`src/rtl/stack_sequencer.sv`:
```
// rtl/stack_sequencer.sv - operand-stack sequencer: opcode handshake, stack RAM sequencing, ALU and fault checks
module stack_sequencer #(
  parameter  int DATA_W = 17,
  parameter  int DEPTH  = 32,
  parameter  int PC_W   = 10,
  localparam int AW     = $clog2(DEPTH)
) (
  input  logic              clk,
  input  logic              rst,
  input  logic              op_valid,
  output logic              op_ready,
  input  logic [7:0]        op_code,
  input  logic [DATA_W-1:0] op_imm,
  output logic              op_done,
  output logic              jump_taken,
  output logic [PC_W-1:0]   jump_target,
  output logic [AW-1:0]     st_addr,
  output logic              st_wr_en,
  output logic [DATA_W-1:0] st_wdata,
  input  logic [DATA_W-1:0] st_rdata,
  output logic [AW:0]       sp,
  output logic              halted,
  output logic [1:0]        fault
);

  // Opcode values shared with fetch
  localparam logic [7:0] OP_STOP   = 8'h00;
  localparam logic [7:0] OP_ADD    = 8'h01;
  localparam logic [7:0] OP_MUL    = 8'h02;
  localparam logic [7:0] OP_LT     = 8'h10;
  localparam logic [7:0] OP_EQ     = 8'h14;
  localparam logic [7:0] OP_ISZERO = 8'h15;
  localparam logic [7:0] OP_POP    = 8'h50;
  localparam logic [7:0] OP_JUMPI  = 8'h57;
  localparam logic [7:0] OP_PUSH0  = 8'h5F;
  localparam logic [7:0] OP_PUSH1  = 8'h60;
  localparam logic [7:0] OP_DUP1   = 8'h80;

  typedef enum logic [2:0] {S_IDLE, S_RD0, S_RD1, S_WB, S_HALT, S_FAULT} state_t;

  state_t              state;
  logic [7:0]          op_q;
  logic [DATA_W-1:0]   imm_q;
  logic [DATA_W-1:0]   s0;

  function automatic logic op_defined(input logic [7:0] c);
    case (c)
      OP_STOP, OP_ADD, OP_MUL, OP_LT, OP_EQ, OP_ISZERO,
      OP_POP, OP_JUMPI, OP_PUSH0, OP_PUSH1, OP_DUP1: op_defined = 1'b1;
      default:                                       op_defined = 1'b0;
    endcase
  endfunction

  // Number of stack entries an opcode consumes as operands
  function automatic logic [1:0] op_need(input logic [7:0] c);
    case (c)
      OP_ADD, OP_MUL, OP_LT, OP_EQ, OP_JUMPI: op_need = 2'd2;
      OP_ISZERO, OP_POP, OP_DUP1:             op_need = 2'd1;
      default:                                op_need = 2'd0;
    endcase
  endfunction

  function automatic logic op_pushes(input logic [7:0] c);
    op_pushes = (c == OP_PUSH0) || (c == OP_PUSH1) || (c == OP_DUP1);
  endfunction

  assign op_ready = (state == S_IDLE);

  // Main sequencer: accept/check, read operands, then a single write-back cycle
  always_ff @(posedge clk or negedge rst) begin
    if (!rst) begin
      state    <= S_IDLE;
      sp       <= '0;
      op_q     <= '0;
      imm_q    <= '0;
      s0       <= '0;
      st_addr  <= '0;
      st_wr_en <= 1'b0;
      op_done  <= 1'b0;
      halted   <= 1'b0;
      fault    <= 2'd0;
    end else begin
      st_wr_en <= 1'b0;
      op_done  <= 1'b0;
      case (state)
        S_IDLE: begin
          if (op_valid) begin
            op_q  <= op_code;
            imm_q <= op_imm;
            if (!op_defined(op_code)) begin
              state  <= S_FAULT;
              fault  <= 2'd3;
              halted <= 1'b1;
            end else if ((AW+1)'(op_need(op_code)) > sp) begin
              state  <= S_FAULT;
              fault  <= 2'd1;
              halted <= 1'b1;
            end else if (op_pushes(op_code) && (sp == (AW+1)'(DEPTH))) begin
              state  <= S_FAULT;
              fault  <= 2'd2;
              halted <= 1'b1;
            end else if (op_code == OP_STOP) begin
              state  <= S_HALT;
              halted <= 1'b1;
            end else if ((op_code == OP_PUSH0) || (op_code == OP_PUSH1)) begin
              state    <= S_WB;
              st_addr  <= sp[AW-1:0];
              st_wr_en <= 1'b1;
              op_done  <= 1'b1;
            end else if (op_code == OP_POP) begin
              state   <= S_WB;
              op_done <= 1'b1;
            end else begin
              state   <= S_RD0;
              st_addr <= sp[AW-1:0] - AW'(1);
            end
          end
        end
        S_RD0: begin
          if (op_need(op_q) == 2'd2) begin
            state   <= S_RD1;
            st_addr <= sp[AW-1:0] - AW'(2);
          end else begin
            // ISZERO rewrites the top in place; DUP1 writes one slot above it
            state    <= S_WB;
            st_addr  <= (op_q == OP_DUP1) ? sp[AW-1:0] : sp[AW-1:0] - AW'(1);
            st_wr_en <= 1'b1;
            op_done  <= 1'b1;
          end
        end
        S_RD1: begin
          s0       <= st_rdata;
          state    <= S_WB;
          st_wr_en <= (op_q != OP_JUMPI);
          op_done  <= 1'b1;
        end
        S_WB: begin
          state <= S_IDLE;
          case (op_q)
            OP_PUSH0, OP_PUSH1, OP_DUP1: sp <= sp + (AW+1)'(1);
            OP_JUMPI:                    sp <= sp - (AW+1)'(2);
            OP_ISZERO:                   sp <= sp;
            default:                     sp <= sp - (AW+1)'(1);
          endcase
        end
        S_HALT, S_FAULT: state <= state;
        default:         state <= S_IDLE;
      endcase
    end
  end

  // Write data and branch outcome use the operand arriving from RAM during write-back
  always_comb begin
    st_wdata    = '0;
    jump_taken  = 1'b0;
    jump_target = '0;
    if (state == S_WB) begin
      case (op_q)
        OP_ADD:    st_wdata = s0 + st_rdata;
        OP_MUL:    st_wdata = s0 * st_rdata;
        OP_LT:     st_wdata = DATA_W'(s0 < st_rdata);
        OP_EQ:     st_wdata = DATA_W'(s0 == st_rdata);
        OP_ISZERO: st_wdata = DATA_W'(st_rdata == '0);
        OP_PUSH1:  st_wdata = imm_q;
        OP_DUP1:   st_wdata = st_rdata;
        OP_JUMPI: begin
          jump_taken  = (st_rdata != '0);
          jump_target = s0[PC_W-1:0];
        end
        default:   st_wdata = '0;
      endcase
    end
  end

endmodule

```
`config.mk`:
```
export PLATFORM = ihp-sg13g2
export DESIGN_NAME = stack_sequencer
export DESIGN_NICKNAME = d
export VERILOG_FILES = /design/src/rtl/stack_sequencer.sv
export SDC_FILE = /design/constraint.sdc
export NUM_CORES = 1
export LEC_CHECK = 0
export BUFFER_PORTS_ARGS = -buffer_cell sg13g2_buf_2
export CORE_AREA = 18 18 242 245
export CTS_BUF_LIST = sg13g2_buf_4 sg13g2_buf_8 sg13g2_buf_16
export DETAILED_ROUTE_END_ITERATION = 10
export DIE_AREA = 0 0 260 263
export HOLD_SLACK_MARGIN = 0.03
export MAX_ROUTING_LAYER = Metal4
export SLEW_MARGIN = 20
export SYNTH_ARGS = -nofsm -noshare
export SYNTH_HDL_FRONTEND = slang
export SYNTH_SLANG_ARGS = --single-unit
```
`constraint.sdc`:
```
create_clock -name clk -period 10.35 [get_ports clk]
set_clock_uncertainty 0.1 [all_clocks]
set_input_delay 2.07 -clock clk [delete_from_list [all_inputs] [get_ports clk]]
set_output_delay 2.07 -clock clk [all_outputs]
set_load 0.03 [all_outputs]
```
Yosys cells after proc, flatten, opt, wreduce, memory -nomap -nowiden
Index checks and enable logic that the tools add are counted.
W data, S select, Z words.
{ "totals": {"input_bits": 45, "register_bits": 61, "word_cells": 137} }
{ "op_classes": {"order_cmp": 2, "addsub": 6, "n_eq_ne": 37, "n_mul": 1, "bitwise_logic": 2, "n_mux": 58, "reduce_logical": 21} }
{ "ops": {"columns": ["operator", "n"], "rows": [
  ["$pmux W17 S7", 1],
  ["$eq A8 B7 Y1 const B", 8],
  ["$eq A8 B5 Y1 const B", 6],
  ["$mux W5", 9],
  ["$mux W1", 24],
  ["$mux W10", 2],
  ["$mux W2", 9],
  ["$pmux W6 S3", 1],
  ["$add A17 B17 Y17", 1],
  ["$eq A17 B17 Y1", 1],
  ["$logic_not A17 Y1", 1],
  ["$lt A17 B17 Y1", 1],
  ["$mul A17 B17 Y17", 1],
  ["$mux W17", 1],
  ["$reduce_bool A17 Y1", 1],
  ["$eq A8 B1 Y1 const B", 2],
  ["$eq A8 B2 Y1 const B", 2],
  ["$eq A8 B8 Y1 const B", 2],
  ["$mux W3", 5],
  ["$pmux W3 S4", 1],
  ["$reduce_or A11 Y1", 1],
  ["$pmux W5 S2", 1],
  ["$reduce_or A5 Y1", 2],
  ["$reduce_or A3 Y1", 3],
  ["29 further kinds", 41]
]} }

Depth between registers and ports, before layout
Gate-level depths: netlist of run 1.
{ "depth": {"ltp_word": 13, "depth_mapped": 23, "mapped_depth_nobuf": 18} }

Least setup slack after synthesis of run 1
OpenSTA, ideal clock, no wires.
{ "synth_path": {"kind": "input-to-output", "start": "input port st_rdata[2]", "end": "output port st_wdata[16]", "path_stages": 21, "required_time_ns": 8.180, "setup_slack_ns": 3.664, "t_arrival_ns": 4.516, "n_path_buf": 4, "path_cell_list": "buf_4 > buf_1 > nand2_1 > xor2_1 > a21o_1 > a221oi_1 > xnor2_1 > xor2_1 > buf_1 > xnor2_1 > xnor2_1 > xnor2_1 > buf_2 > o21ai_1 > a21oi_1 > o21ai_1 > nand3_1 > nand3_1 > xnor2_1 > nand2_1 > a21oi_1"} }
{ "synth_via": {"elab_chain_len": 3, "word_cells_on_any_way": 4} }
{ "synth_rtl": {"columns": ["item", "line_no", "source"], "rows": [
  ["start: declaration", "20", "input logic [DATA_W-1:0] st_rdata,"],
  ["$mul A17 B17 Y17 or $add A17 B17 Y17 (tied branches)", "160, 159", null],
  ["$pmux W17 S7 *", "158", "case (op_q)"],
  ["$mux W17 *", "157", "if (state == S_WB) begin"],
  ["end: declaration", "19", "output logic [DATA_W-1:0] st_wdata,"]
]} }
Mark *: on every way between the ends. The rest lies on a longest branch, timed or not.

Worst setup path after layout of run 1
{ "layout_path": {"start": "input port st_rdata[6]", "end": "output port st_wdata[13]"} }
The elaborated chain is that of the path after synthesis.

==> results of run 1 <==
-- metrics by stage --
stage	utilization	cell area [sq um]	hold slack (ps)
3_3_place_gp	0.374	18700	173
3_5_place_dp	0.374	18700	176
5_1_grt	0.389	19400	193
2_1_floorplan	-	18300	198
4_1_cts	0.389	19400	183
6_report	0.389	19400	180
-- worst min-delay path by stage --
stage                     cells after the start  slack (ps)         end
after detailed placement                      2         180    fault[1]
final                                         2         180  st_addr[1]
after CTS                                     2         180    fault[1]
after global placement                        2         170  st_addr[1]
after global routing                          2         190    fault[1]
after floorplan                               1         200    imm_q[9]
-- power groups by stage --
stage,logic [W],registers [W],clock network [W]
after floorplan,0.000311,0.000317,0
after global placement,0.000396,0.000317,0
after detailed placement,0.000402,0.000317,0
after CTS,0.000406,0.000314,0.000327
after global routing,0.000449,0.000314,0.000338
final,0.000405,0.000314,0.000326
-- cells by family after synthesis --
kind of cell,count (synthesis),synth area share
muxes,37,0.0366
xor gates and xnor gates,288,0.228
and+or+nand+nor,657,0.299
DFF,61,0.163
buffers and inverters,207,0.0840
AOI/OAI and AO/OA,349,0.190
-- Yosys cell counts, drive strengths merged --
library cell / count / area [sq um]
xnor2: 205 / 2980
inv: 45 / 245
mux2: 37 / 671
and2: 50 / 454
nor4: 11 / 120
and4: 8 / 116
and3: 9 / 114
a21oi: 103 / 945
or2: 36 / 327
nor2: 126 / 918
xor2: 83 / 1200
nor3: 37 / 336
nor2b: 34 / 308
or4: 2 / 29.0
a21o: 24 / 305
nand2: 243 / 1770
nand3b: 5 / 63.5
nand4: 22 / 240
nand3: 36 / 327
a221oi: 28 / 406
dfrbpq: 61 / 2990
buf: 162 / 1300
or3: 3 / 38.1
a22oi: 40 / 434
nand2b: 35 / 318
o21ai: 154 / 1400
-- layer usage --
| layer | vias to the layer above | part of all wire | track usage | routed length [um] |
|---|---|---|---|---|
| Metal1 | 5457 | - | - | - |
| Metal2 | 4951 | 0.52 | 0.213 | 22400 |
| Metal5 | - | 0 | - | 0 |
| Metal4 | 0 | 0.051 | 0.0000636 | 2200 |
| Metal3 | 391 | 0.43 | 0.126 | 18600 |
-- area by class of cell --
class,count,area (sq um),share of cell area
sequential,61,2990,0.154
clock buffer,17,749,0.0386
clock inverter,3,16.3,0.000841
multi-input combinational,1331,13800,0.711
inverter,45,245,0.0126
timing repair buffer,199,1610,0.0827
-- sequential cells by signal (all words and copies together), names as in the netlist --
name and count:
fault 2, halted 1, imm_q 17, op_done 1, op_q 8, s0 17, sp 6, st_addr 5
st_wr_en 1, state 3
-- worst reg2reg max path, stage delays in order, from the launching register on --
cell and delay (ps):
dfrbpq_1 230, nor2_1 100, nand3_1 150, nor3_1 600, nor4_1 290, o21ai_1 250
nand2_1 130, nor2_1 90, xnor2_1 70, o21ai_1 90
-- cell usage in the layout, fill, tap and decap left out, drive strengths merged, types with 11 or more instances in the layout --
master and instances:
buf 216, xnor2 205, mux2 37, nor2 126, nor4 11, dfrbpq 61
a221oi 28, a21o 24, nor3 37, nor2b 34, xor2 83, o21ai 154
nand2b 35, a22oi 40, nand2 243, nand4 22, a21oi 103, or2 36
inv 48, nand3 36, and2 50
==> results by group, run 1 <==
Die
  – Core footprint: roughly 0.050 sq mm
  – Die Y: about 260 um
  – # Taps: 0
  – Horiz. Die Dim: about 260 um
  – Site Rows: 59
  – Die area: 0.0684 sq mm
  – Starting density of the core: 0.368
  – IO Pins: 90

Synthesis
  – Synth Instances: approximately 1,600
  – Post-synthesis register bit count: 61
  – Register area share after synthesis: 0.163
  – Synthesized Nets: between 1,500 and 2,000
  – Netlist cell types: 32
  – Synthesized area: roughly 0.018 sq mm
  – Synth warnings: 1
  – Syn Area/Cell: around 11 sq um

Timing
  – Tmin final: 7630 ps
  – Max-fanout violation count: 1
  – Normalized max-slew margin: 0.708
  – Final worst slack: approximately 2700 ps
  – Final setup fails: 0
  – Final Slew Violations: 0
  – Hold Fails Final Rpt: 0
  – Slew @ Worst Pin: 731 ps
  – Fmax: 131 MHz
  – RSZ-0062 raised after global routing: false
  – Period utilization: 0.737
  – Setup TNS: 0 ps

Setup path
  – Most used cell along the critical path: xnor2_1
  – Worst path depth: 21
  – WP data arrival: 5460 ps
  – R2R Path Start: op_q[4]
  – RR Endpoint: st_addr[4]
  – Crit-path max FO: 8
  – Critical path type: in -> out
  – Worst path cell trace: buf_2, buf_1, buf_1, nand2_1, xnor2_1, xnor2_1, a21o_1, a221oi_1, xnor2_1, xor2_1, xnor2_1, xnor2_1, xnor2_1, a21oi_1, a22oi_1, nor2b_1, o21ai_1, xnor2_1, nand2_1, a21oi_1, buf_2
  – Reg2reg path depth: 9
  – Worst Setup Start Kind: primary input
  – Worst Setup EP: st_wdata[13]
  – Critical Path RT: around 8200 ps
  – Critical Path Sink Type: output port
  – Delay-heaviest family, CP: XOR/XNOR gates
  – Max incr delay on CP: ~270 ps
  – WP buf/inv: 4
  – Reg2Reg Setup Slack: a little over 8000 ps
  – CP max-delay cell: xnor2_1
  – Worst Setup SP: st_rdata[6]

Pwr
  – Combinational fraction of design power: 0.387
  – Sw Ratio: 0.324
  – LEAKAGE: 1980 nW
  – Total power: 0.00104 W
  – Int Pwr: 0.000704 W
  – Switch Pwr: approximately 0.00034 W
  – Cell Pwr Density: about 54 mW/mm^2
  – Clock power share: 0.312
  – Reg power frac: 0.301
  – Peak supply drop: 6.26 mV

Global routing
  – Vias in the first global route: a little over 10,000
  – Largest net degree at the start of global routing: 17
  – Antenna violations before repair: 0
  – First-pass GRT wire length: between 60 and 70 mm
  – GRT overflow: 0
  – GR Util All Layers: 0.114

Job
  – Max-cap violations: 0

Cells and area
  – # nets final: roughly 1,700
  – Share of cells above drive strength 1: 0.0670
  – Fin cells: between 1,500 and 2,000
  – # fillers: around 3,300
  – Area grow syn2layout: 5.86%
  – # diodes: 0

Min path
  – HP Start: st_addr[1]
  – Min-delay worst type: reg -> reg

Placed design
  – Placed cell count: roughly 1,600
  – Detail Placement HPWL: 35.4 mm
  – GP Congestion: between 0.6 and 0.7
  – IO Port Bufs: 89
  – DP Worst Slack: ~2800 ps

Clocking
  – Postcts setup bufs: 0
  – Worst skew pair latency: approximately 300 ps
  – Hold buffers post-CTS: 0
  – Htree depth: 4
  – CTS buffer count: 17
  – CTS max path bufs: 2
  – Clk Tree Root Cell: buf_8
  – CTS resizes: 0
  – Clock transition at path regs: 30 ps
  – Clock sink count: 61
  – CTS tree: built

Outcome
  – Status: finished with violations
  – Failing checks: max-fanout violations

Drt
  – Drt drc: 0
  – Detail Route Antenna Nets: 0
  – Wirelength, routed: 43.3 mm
  – Via count: approximately 11,000
  – DR vias/cell: roughly 6.5
  – WL per Instance: around 26 um
  – Initial drt markers: 639
  – Drt first pass iters: 5
Power figures use the tool's default switching activity.
==> inputs of run 2 (changes only) <==
==> constraint.sdc (replaced) <==
create_clock -name clk -period 7.79 [get_ports clk]
set_clock_uncertainty 0.1 [all_clocks]
set_input_delay 1.558 -clock clk [delete_from_list [all_inputs] [get_ports clk]]
set_output_delay 1.558 -clock clk [all_outputs]
set_load 0.03 [all_outputs]
==> run 2 against run 1 <==
  * The run still ends with max-fanout violations unresolved
  * Critical path depth stayed put
  * Clock-buffer cell count is the same
  * Clock power increased by 31%
  * Core utilization did not move
  * Worst hold slack worse by 0.61 ps
  * Total power up 33%
  * Non-clock buffer count unchanged
  * Worst setup slack worse by 1500 ps
  * First-iteration DRC count grew 18%
  * Largest cell class unchanged
  * Largest power group unchanged
==> results by group, run 2 (synthesis results as in run 1) <==
Outcome
  – Status: finished with violations (unchanged)
  – Failing checks: max-fanout violations (unchanged)

Pwr
  – Cell Pwr Density: 71.6 mW/mm^2 (was 53.8 mW/mm^2)
  – Peak supply drop: 1.98 mV (was 6.26 mV)
  – LEAKAGE: 1980 nW (about the same)
  – Total power: 0.00139 W (was 0.00104 W)

Placed design
  – IO Port Bufs: 89 (unchanged)
  – Detail Placement HPWL: 35.4 mm (about the same)
  – GP Congestion: 0.634 (about the same)

Setup path
  – Critical Path RT: 6130 ps (was 8180 ps)
  – Max incr delay on CP: 270 ps (about the same)
  – Crit-path max FO: 8 (unchanged)
  – Reg2Reg Setup Slack: 5600 ps (was 8120 ps)
  – Critical Path Sink Type: output port (unchanged)
  – Critical path type: in -> out (unchanged)
  – Reg2reg path depth: 9 (unchanged)
  – Delay-heaviest family, CP: XOR/XNOR gates (unchanged)
  – RR Endpoint: st_addr[4] (unchanged)
  – Most used cell along the critical path: xnor2_1 (unchanged)
  – Worst Setup Start Kind: primary input (unchanged)
  – R2R Path Start: op_q[4] (unchanged)
  – CP max-delay cell: xor2_1 (was xnor2_1)
  – Worst path depth: 21 (unchanged)
  – WP data arrival: 4880 ps (was 5460 ps)
  – WP buf/inv: 4 (unchanged)
  – Worst path cell trace: buf_2, buf_1, buf_1, nand2_1, xnor2_1, xnor2_1, a21o_1, a221oi_1, xnor2_1, xor2_1, xnor2_1, xnor2_1, xnor2_1, a21oi_1, a22oi_1, nor2b_1, o21ai_1, xnor2_1, nand2_1, a21oi_1, buf_2 (unchanged)

Clocking
  – Htree depth: 4 (unchanged)
  – Hold buffers post-CTS: 0 (unchanged)
  – CTS tree: built (unchanged)
  – Postcts setup bufs: 0 (unchanged)
  – CTS max path bufs: 2 (unchanged)
  – Clock transition at path regs: 30 ps (about the same)
  – Clock sink count: 61 (unchanged)
  – CTS buffer count: 17 (unchanged)
  – Clk Tree Root Cell: buf_8 (unchanged)
  – CTS resizes: 0 (unchanged)
  – Worst skew pair latency: 290 ps (was 300 ps)

Min path
  – Min-delay worst type: reg -> reg (unchanged)
  – WHS Path Cells: 2 (unchanged)
  – HP Start: fault[1] (was st_addr[1])
  – Min-Delay Endpoint: fault[1] (was st_addr[1])

Die
  – Starting density of the core: 0.368 (unchanged)
  – Horiz. Die Dim: 260 um (unchanged)
  – IO Pins: 90 (unchanged)
  – Site Rows: 59 (unchanged)
  – Core footprint: 0.0499 sq mm (unchanged)
  – # Taps: 0 (unchanged)
  – Die area: 0.0684 sq mm (unchanged)
  – Die Y: 263 um (unchanged)

Drt
  – DR vias/cell: 6.51 (was 6.52)
  – WL per Instance: 26.0 um (was 26.1 um)
  – Metal3 WL: 18.5 mm (was 18.6 mm)
  – Initial drt markers: 753 (was 639)
  – DR top layer: Metal4 (unchanged)
  – Drt first pass iters: 5 (unchanged)
  – Wirelength, routed: 43.1 mm (was 43.3 mm)
  – Drt drc: 0 (unchanged)
  – Metal2 Routed Length: 22.4 mm (about the same)
  – Via count: 10,800 (about the same)
  – WL Metal4: 2.28 mm (was 2.20 mm)
  – Detail Route Antenna Nets: 0 (unchanged)

Timing
  – Tmin final: roughly 6500 ps
  – Setup TNS: 0 ps (unchanged)
  – Slew @ Worst Pin: 684 ps (was 731 ps)
  – Fmax: between 150 and 200 MHz
  – Final setup fails: 0 (unchanged)
  – RSZ-0062 raised after global routing: false (unchanged)
  – Period utilization: 0.839
  – Normalized max-slew margin: 0.727 (was 0.708)
  – Hold Fails Final Rpt: 0 (unchanged)
  – Max-fanout violation count: 1 (unchanged)
  – Final Slew Violations: 0 (unchanged)

Global routing
  – GRT overflow: 0 (unchanged)
  – Antenna violations before repair: 0 (unchanged)
  – Vias in the first global route: 10,300 (about the same)
  – GR Util All Layers: 0.113 (was 0.114)
  – Largest net degree at the start of global routing: 17 (unchanged)
  – First-pass GRT wire length: 67.1 mm (was 67.3 mm)

Cells and area
  – # diodes: 0 (unchanged)
  – # nets final: 1,700 (unchanged)
  – Area grow syn2layout: 5.86% (unchanged)
  – Biggest registers after layout: imm_q (17), s0 (17), op_q (8) (unchanged)
  – Final Util: 0.389 (unchanged)
  – Share of cells above drive strength 1: 0.0670 (unchanged)
  – Most frequent cells in the layout: 241 x nand2_1, 205 x xnor2_1, 154 x o21ai_1 (unchanged)
  – Leading cell type in the layout, fill and taps excluded: nand2_1 (unchanged)

Job
  – Max-cap violations: 0 (unchanged)
## run 2: cell counts in the layout (fill, tap and decap cells not counted)
Identical to the previous run, type by type.
## run 2: cell type report
cell class	count	area, sq um
fill	3279	30500
multi-input combinational	1331	13800
sequential	61	2990
timing repair buffer	199	1610
clock buffer	17	749
inverter	45	245
clock inverter	3	16.3
## run 2: how the worst max path moves through the flow
stage	start	slack (ps)	to
2_1_floorplan	st_rdata[2]	2130	st_wdata[16]
3_3_place_gp	st_rdata[6]	1340	st_wdata[13]
3_5_place_dp	st_rdata[6]	1270	st_wdata[13]
4_1_cts	st_rdata[6]	1240	st_wdata[13]
5_1_grt	st_rdata[6]	890	st_wdata[13]
6_report	st_rdata[6]	1250	st_wdata[13]
## run 2: per-layer routing
metal	track usage	vias up
Metal5	-	-
Metal4	0.00140	0
Metal3	0.127	366
Metal2	0.207	4957
Metal1	-	5463
## run 2: worst min-delay path, stage by stage, from the launching register on
cell,delay (ps)
dfrbpq_1,170
a21oi_1,40
a21oi_1,30
## run 2: metrics by stage
stage | hold WS, ps | instances | setup WS, ps | instance area (sq um)
after floorplan | 198 | 1599 | 2130 | 18300
after global placement | 173 | 1636 | 1340 | 18700
after detailed placement | 176 | 1636 | 1270 | 18700
after CTS | 184 | 1656 | 1240 | 19400
after global routing | 194 | 1656 | 893 | 19400
final | 180 | 1656 | 1250 | 19400
## run 2: power breakdown
| part | switching, W | internal, W |
|---|---|---|
| Combinational | 0.000336 | 0.000210 |
| Clock | 0.000118 | 0.000308 |
| Sequential | 0.0000000614 | 0.000417 |
==> inputs of run 3 (changes only) <==
--- a/config.mk
+++ b/config.mk
@@ -5,11 +5,12 @@
 export SDC_FILE = /design/constraint.sdc
 export NUM_CORES = 1
 export LEC_CHECK = 0
+export ABC_AREA = 1
 export BUFFER_PORTS_ARGS = -buffer_cell sg13g2_buf_2
-export CORE_AREA = 18 18 242 245
+export CORE_AREA = 18 18 237 240
 export CTS_BUF_LIST = sg13g2_buf_4 sg13g2_buf_8 sg13g2_buf_16
 export DETAILED_ROUTE_END_ITERATION = 10
-export DIE_AREA = 0 0 260 263
+export DIE_AREA = 0 0 255 258
 export HOLD_SLACK_MARGIN = 0.03
 export MAX_ROUTING_LAYER = Metal4
 export SLEW_MARGIN = 20
==> constraint.sdc (replaced) <==
create_clock -name clk -period 5.45 [get_ports clk]
set_clock_uncertainty 0.1 [all_clocks]
set_input_delay 1.09 -clock clk [delete_from_list [all_inputs] [get_ports clk]]
set_output_delay 1.09 -clock clk [all_outputs]
set_load 0.03 [all_outputs]
==> run 3 against run 2 <==
  * The flow still finishes with violations (max-fanout violations)
  * Die area shrank 3.8%
  * Flip-flop and latch count unchanged
  * Critical path type unchanged
  * Clock-buffer cell count unchanged
  * Critical path depth increased by 2
  * Core utilization is 0.28 points lower
  * Final cell count rose by 1.4%
  * Via count down 8.7%
  * Critical endpoint is now st_wdata[16]
  * Largest cell class unchanged
  * Wire length fell by 6.9%
  * Design area shrank 4.7%
  * Sequential share of layout area up 0.76 points
  * Worst hold slack gained 21 ps
  * First-iteration DRC count is 27% lower
==> results by group, run 3 <==
Cells and area
  – Fin cells: 1,679 (was 1,656)
  – # diodes: 0 (unchanged)
  – Area grow syn2layout: 5.68% (was 5.86%)
  – Share of cells above drive strength 1: 0.117 (was 0.0670)
  – Most frequent cells in the layout: 296 x nand2_1, 189 x inv_1, 164 x nor2_1 (was 241 x nand2_1, 205 x xnor2_1, 154 x o21ai_1)
  – Multi-input gate area in the final layout: 0.0122 sq mm (was 0.0138 sq mm)
  – # nets final: 1,723 (was 1,700)
  – # fillers: 3,193 (was 3,279)
  – Sequential Area: 0.00299 sq mm (unchanged)
  – Biggest registers after layout: imm_q (17), s0 (17), op_q (8) (unchanged)
  – Post-route cell area: 0.0185 sq mm (was 0.0194 sq mm)
  – Leading cell type in the layout, fill and taps excluded: nand2_1 (unchanged)

Global routing
  – First-pass GRT wire length: 61.8 mm (was 67.1 mm)
  – Vias in the first global route: 9,583 (was 10,300)
  – GR Util All Layers: 0.111 (was 0.113)
  – GRT overflow: 0 (unchanged)
  – Largest net degree at the start of global routing: 17 (unchanged)
  – Antenna violations before repair: 0 (unchanged)

Setup path
  – Critical path type: in -> out (unchanged)
  – RR Endpoint: sp[5] (was st_addr[4])
  – R2R Path Start: op_q[0] (was op_q[4])
  – WP data arrival: 4050 ps (was 4880 ps)
  – CP max-delay cell: xor2_1 (unchanged)
  – Reg2reg path depth: 16 (was 9)
  – Critical Path Sink Type: output port (unchanged)
  – Critical Path RT: 4260 ps (was 6130 ps)
  – Worst path cell trace: buf_2, buf_4, nand2_2, xor2_1, xnor2_1, xor2_1, xor2_1, xnor2_1, xnor2_1, xor2_1, xor2_1, xor2_1, xor2_1, xnor2_1, nand2_1, nor2b_1, nand2_2, nand2_2, nand2_1, nand2_1, nand3_1, a21oi_2, buf_2 (was buf_2, buf_1, buf_1, nand2_1, xnor2_1, xnor2_1, a21o_1, a221oi_1, xnor2_1, xor2_1, xnor2_1, xnor2_1, xnor2_1, a21oi_1, a22oi_1, nor2b_1, o21ai_1, xnor2_1, nand2_1, a21oi_1, buf_2)
  – Reg2Reg Setup Slack: 3020 ps (was 5600 ps)
  – Crit-path max FO: 7 (was 8)
  – Most used cell along the critical path: xor2_1 (was xnor2_1)
  – Max incr delay on CP: 200 ps (was 270 ps)
  – Worst Setup Start Kind: primary input (unchanged)

Timing
  – Normalized max-slew margin: 0.787 (was 0.727)
  – Slew @ Worst Pin: 534 ps (was 684 ps)
  – Final Slew Violations: 0 (unchanged)
  – Period utilization: 0.961
  – RSZ-0062 raised after global routing: true (was false)
  – Max-fanout violation count: 1 (unchanged)
  – Fmax: around 190 MHz
  – Final setup fails: 0 (unchanged)
  – Final worst slack: 210 ps (was 1250 ps)
  – Hold Fails Final Rpt: 0 (unchanged)
  – Tmin final: between 5000 and 6000 ps

Placed design
  – Detail Placement HPWL: 34.2 mm (was 35.4 mm)
  – GP Congestion: 0.659 (was 0.634)
  – DP Worst Slack: 117 ps (was 1270 ps)
  – Area after DPL: 0.0176 sq mm (was 0.0187 sq mm)
  – IO Port Bufs: 89 (unchanged)
  – Placed cell count: 1,649 (was 1,636)

Synthesis
  – Dominant cell type by area after synthesis: dfrbpq_1 (unchanged)
  – Commonest cells in the synthesized netlist: 298 x nand2_1, 187 x inv_1, 164 x nor2_1, 160 x xnor2_1, 128 x a21oi_1 (was 241 x nand2_1, 205 x xnor2_1, 154 x o21ai_1, 133 x buf_1, 125 x nor2_1)
  – Ys flop type: dfrbpq_1 (unchanged)
  – Register area share after synthesis: 0.171 (was 0.163)
  – Synth area leaders: dfrbpq_1 17%, xnor2_1 13%, nand2_1 12%, nor2_1 6.8%, a21oi_1 6.6% (was dfrbpq_1 16%, xnor2_1 16%, nand2_1 9.5%, o21ai_1 7.6%, xor2_1 6.6%)
  – Most common cell in the netlist: nand2_1 (unchanged)
  – Post-synthesis register bit count: 61 (unchanged)
  – Synth warnings: 1 (unchanged)
  – Synthesized area: 0.0175 sq mm (was 0.0183 sq mm)
  – Syn Area/Cell: 11.1 sq um (was 11.5 sq um)
  – Netlist cell types: 35 (was 32)
  – Area share of the leading cell type in the synthesized netlist: 0.171 (was 0.163)
  – Synth Instances: 1,582 (was 1,599)
  – Synthesized Nets: 1,627 (was 1,644)

Clocking
  – CTS tree: built (unchanged)
  – Clk Tree Root Cell: buf_8 (unchanged)
  – Clock sink count: 61 (unchanged)
  – CTS buffer count: 17 (unchanged)
  – CTS max path bufs: 2 (unchanged)
  – Htree depth: 4 (unchanged)
  – Clock transition at path regs: 30 ps (about the same)
  – Worst skew pair latency: 290 ps (about the same)

Die
  – Die area: 0.0658 sq mm (was 0.0684 sq mm)
  – IO Pins: 90 (unchanged)
  – Core footprint: 0.0479 sq mm (was 0.0499 sq mm)
  – Horiz. Die Dim: 255 um (was 260 um)
  – Starting density of the core: 0.366 (was 0.368)
  – # Taps: 0 (unchanged)
  – Die Y: 258 um (was 263 um)
  – Site Rows: 58 (was 59)

Drt
  – DR vias/cell: 5.86 (was 6.51)
  – Metal2 Routed Length: 21.0 mm (was 22.4 mm)
  – Drt first pass iters: 4 (was 5)
  – Initial drt markers: 546 (was 753)
  – Drt drc: 0 (unchanged)
  – Detail Route Antenna Nets: 0 (unchanged)
  – DR top layer: Metal4 (unchanged)
  – Metal3 WL: 17.7 mm (was 18.5 mm)
  – WL Metal4: 1.48 mm (was 2.28 mm)
  – Via count: 9,843 (was 10,800)
  – Wirelength, routed: 40.1 mm (was 43.1 mm)
  – WL per Instance: 23.9 um (was 26.0 um)

Job
  – Max-cap violations: 0 (unchanged)

Min path
  – HP Start: halted (was fault[1])
  – Min-Delay Endpoint: halted (was fault[1])
  – WHS Path Cells: 1 (was 2)
  – Min-delay worst type: reg -> reg (unchanged)

Outcome
  – Status: finished with violations (unchanged)
  – Failing checks: max-fanout violations (unchanged)
## run 3: what timing repair did
item | CTS | global route
setup buffers | 0 | 10
hold buffers | 0 | 0
resized for setup | 0 | 13
setup endpoints to repair | 0 | 6
## run 3: how the worst max path moves through the flow
stage,startpoint,end,slack [ps],cells after the start
after floorplan,st_rdata[7],st_wdata[16],800,27
after global placement,st_rdata[7],st_wdata[16],130,28
after detailed placement,st_rdata[7],st_wdata[16],120,28
after CTS,st_rdata[7],st_wdata[16],100,28
after global routing,st_rdata[7],st_wdata[16],-10,23
final,st_rdata[7],st_wdata[16],210,23
## run 3: area by class of cell
class / count / share of cell area
inverters: 193 / 0.0574
clock inverters: 3 / 0.000882
clock buffers: 17 / 0.0405
repair buffers: 172 / 0.0781
flip-flops and latches: 61 / 0.161
multi-input cells: 1233 / 0.662
## run 3: cells by family (layout without fill, tap and decap cells)
| kind of cell | after synthesis | count (layout) | synth area share |
|---|---|---|---|
| AO/OA/AOI/OAI | 250 | 250 | 0.140 |
| XOR/XNOR | 237 | 237 | 0.196 |
| buffers and inverters | 288 | 385 | 0.132 |
| flip-flops | 61 | 61 | 0.171 |
| multiplexers | 19 | 19 | 0.0197 |
| AND/OR/NAND/NOR | 727 | 727 | 0.342 |
## run 3: per-layer routing
metal   track usage  vias to the layer above
Metal5            -                        -
Metal4      0.00107                        0
Metal3        0.128                      236
Metal2        0.200                     4411
Metal1            -                     5196
## run 3: metrics by stage
step / TNS [ps] / utilization / hold WS (ps)
after floorplan: 0 / - / 187
after global placement: 0 / 0.368 / 176
after detailed placement: 0 / 0.368 / 183
after CTS: 0 / 0.384 / 195
after global routing: -14.5 / 0.387 / 204
final: 0 / 0.387 / 201
## run 3: critical path: cells and delay by family
kind | cells | cell delay (ps)
compound gates | 1 | 100
xor+xnor | 11 | 1770
buf+inv | 3 | 400
simple gates | 8 | 690
Power of run 3 is left out: the tool's default activity adds up to more than one toggle a clock period on the data nets, which glitch-free logic cannot reach.
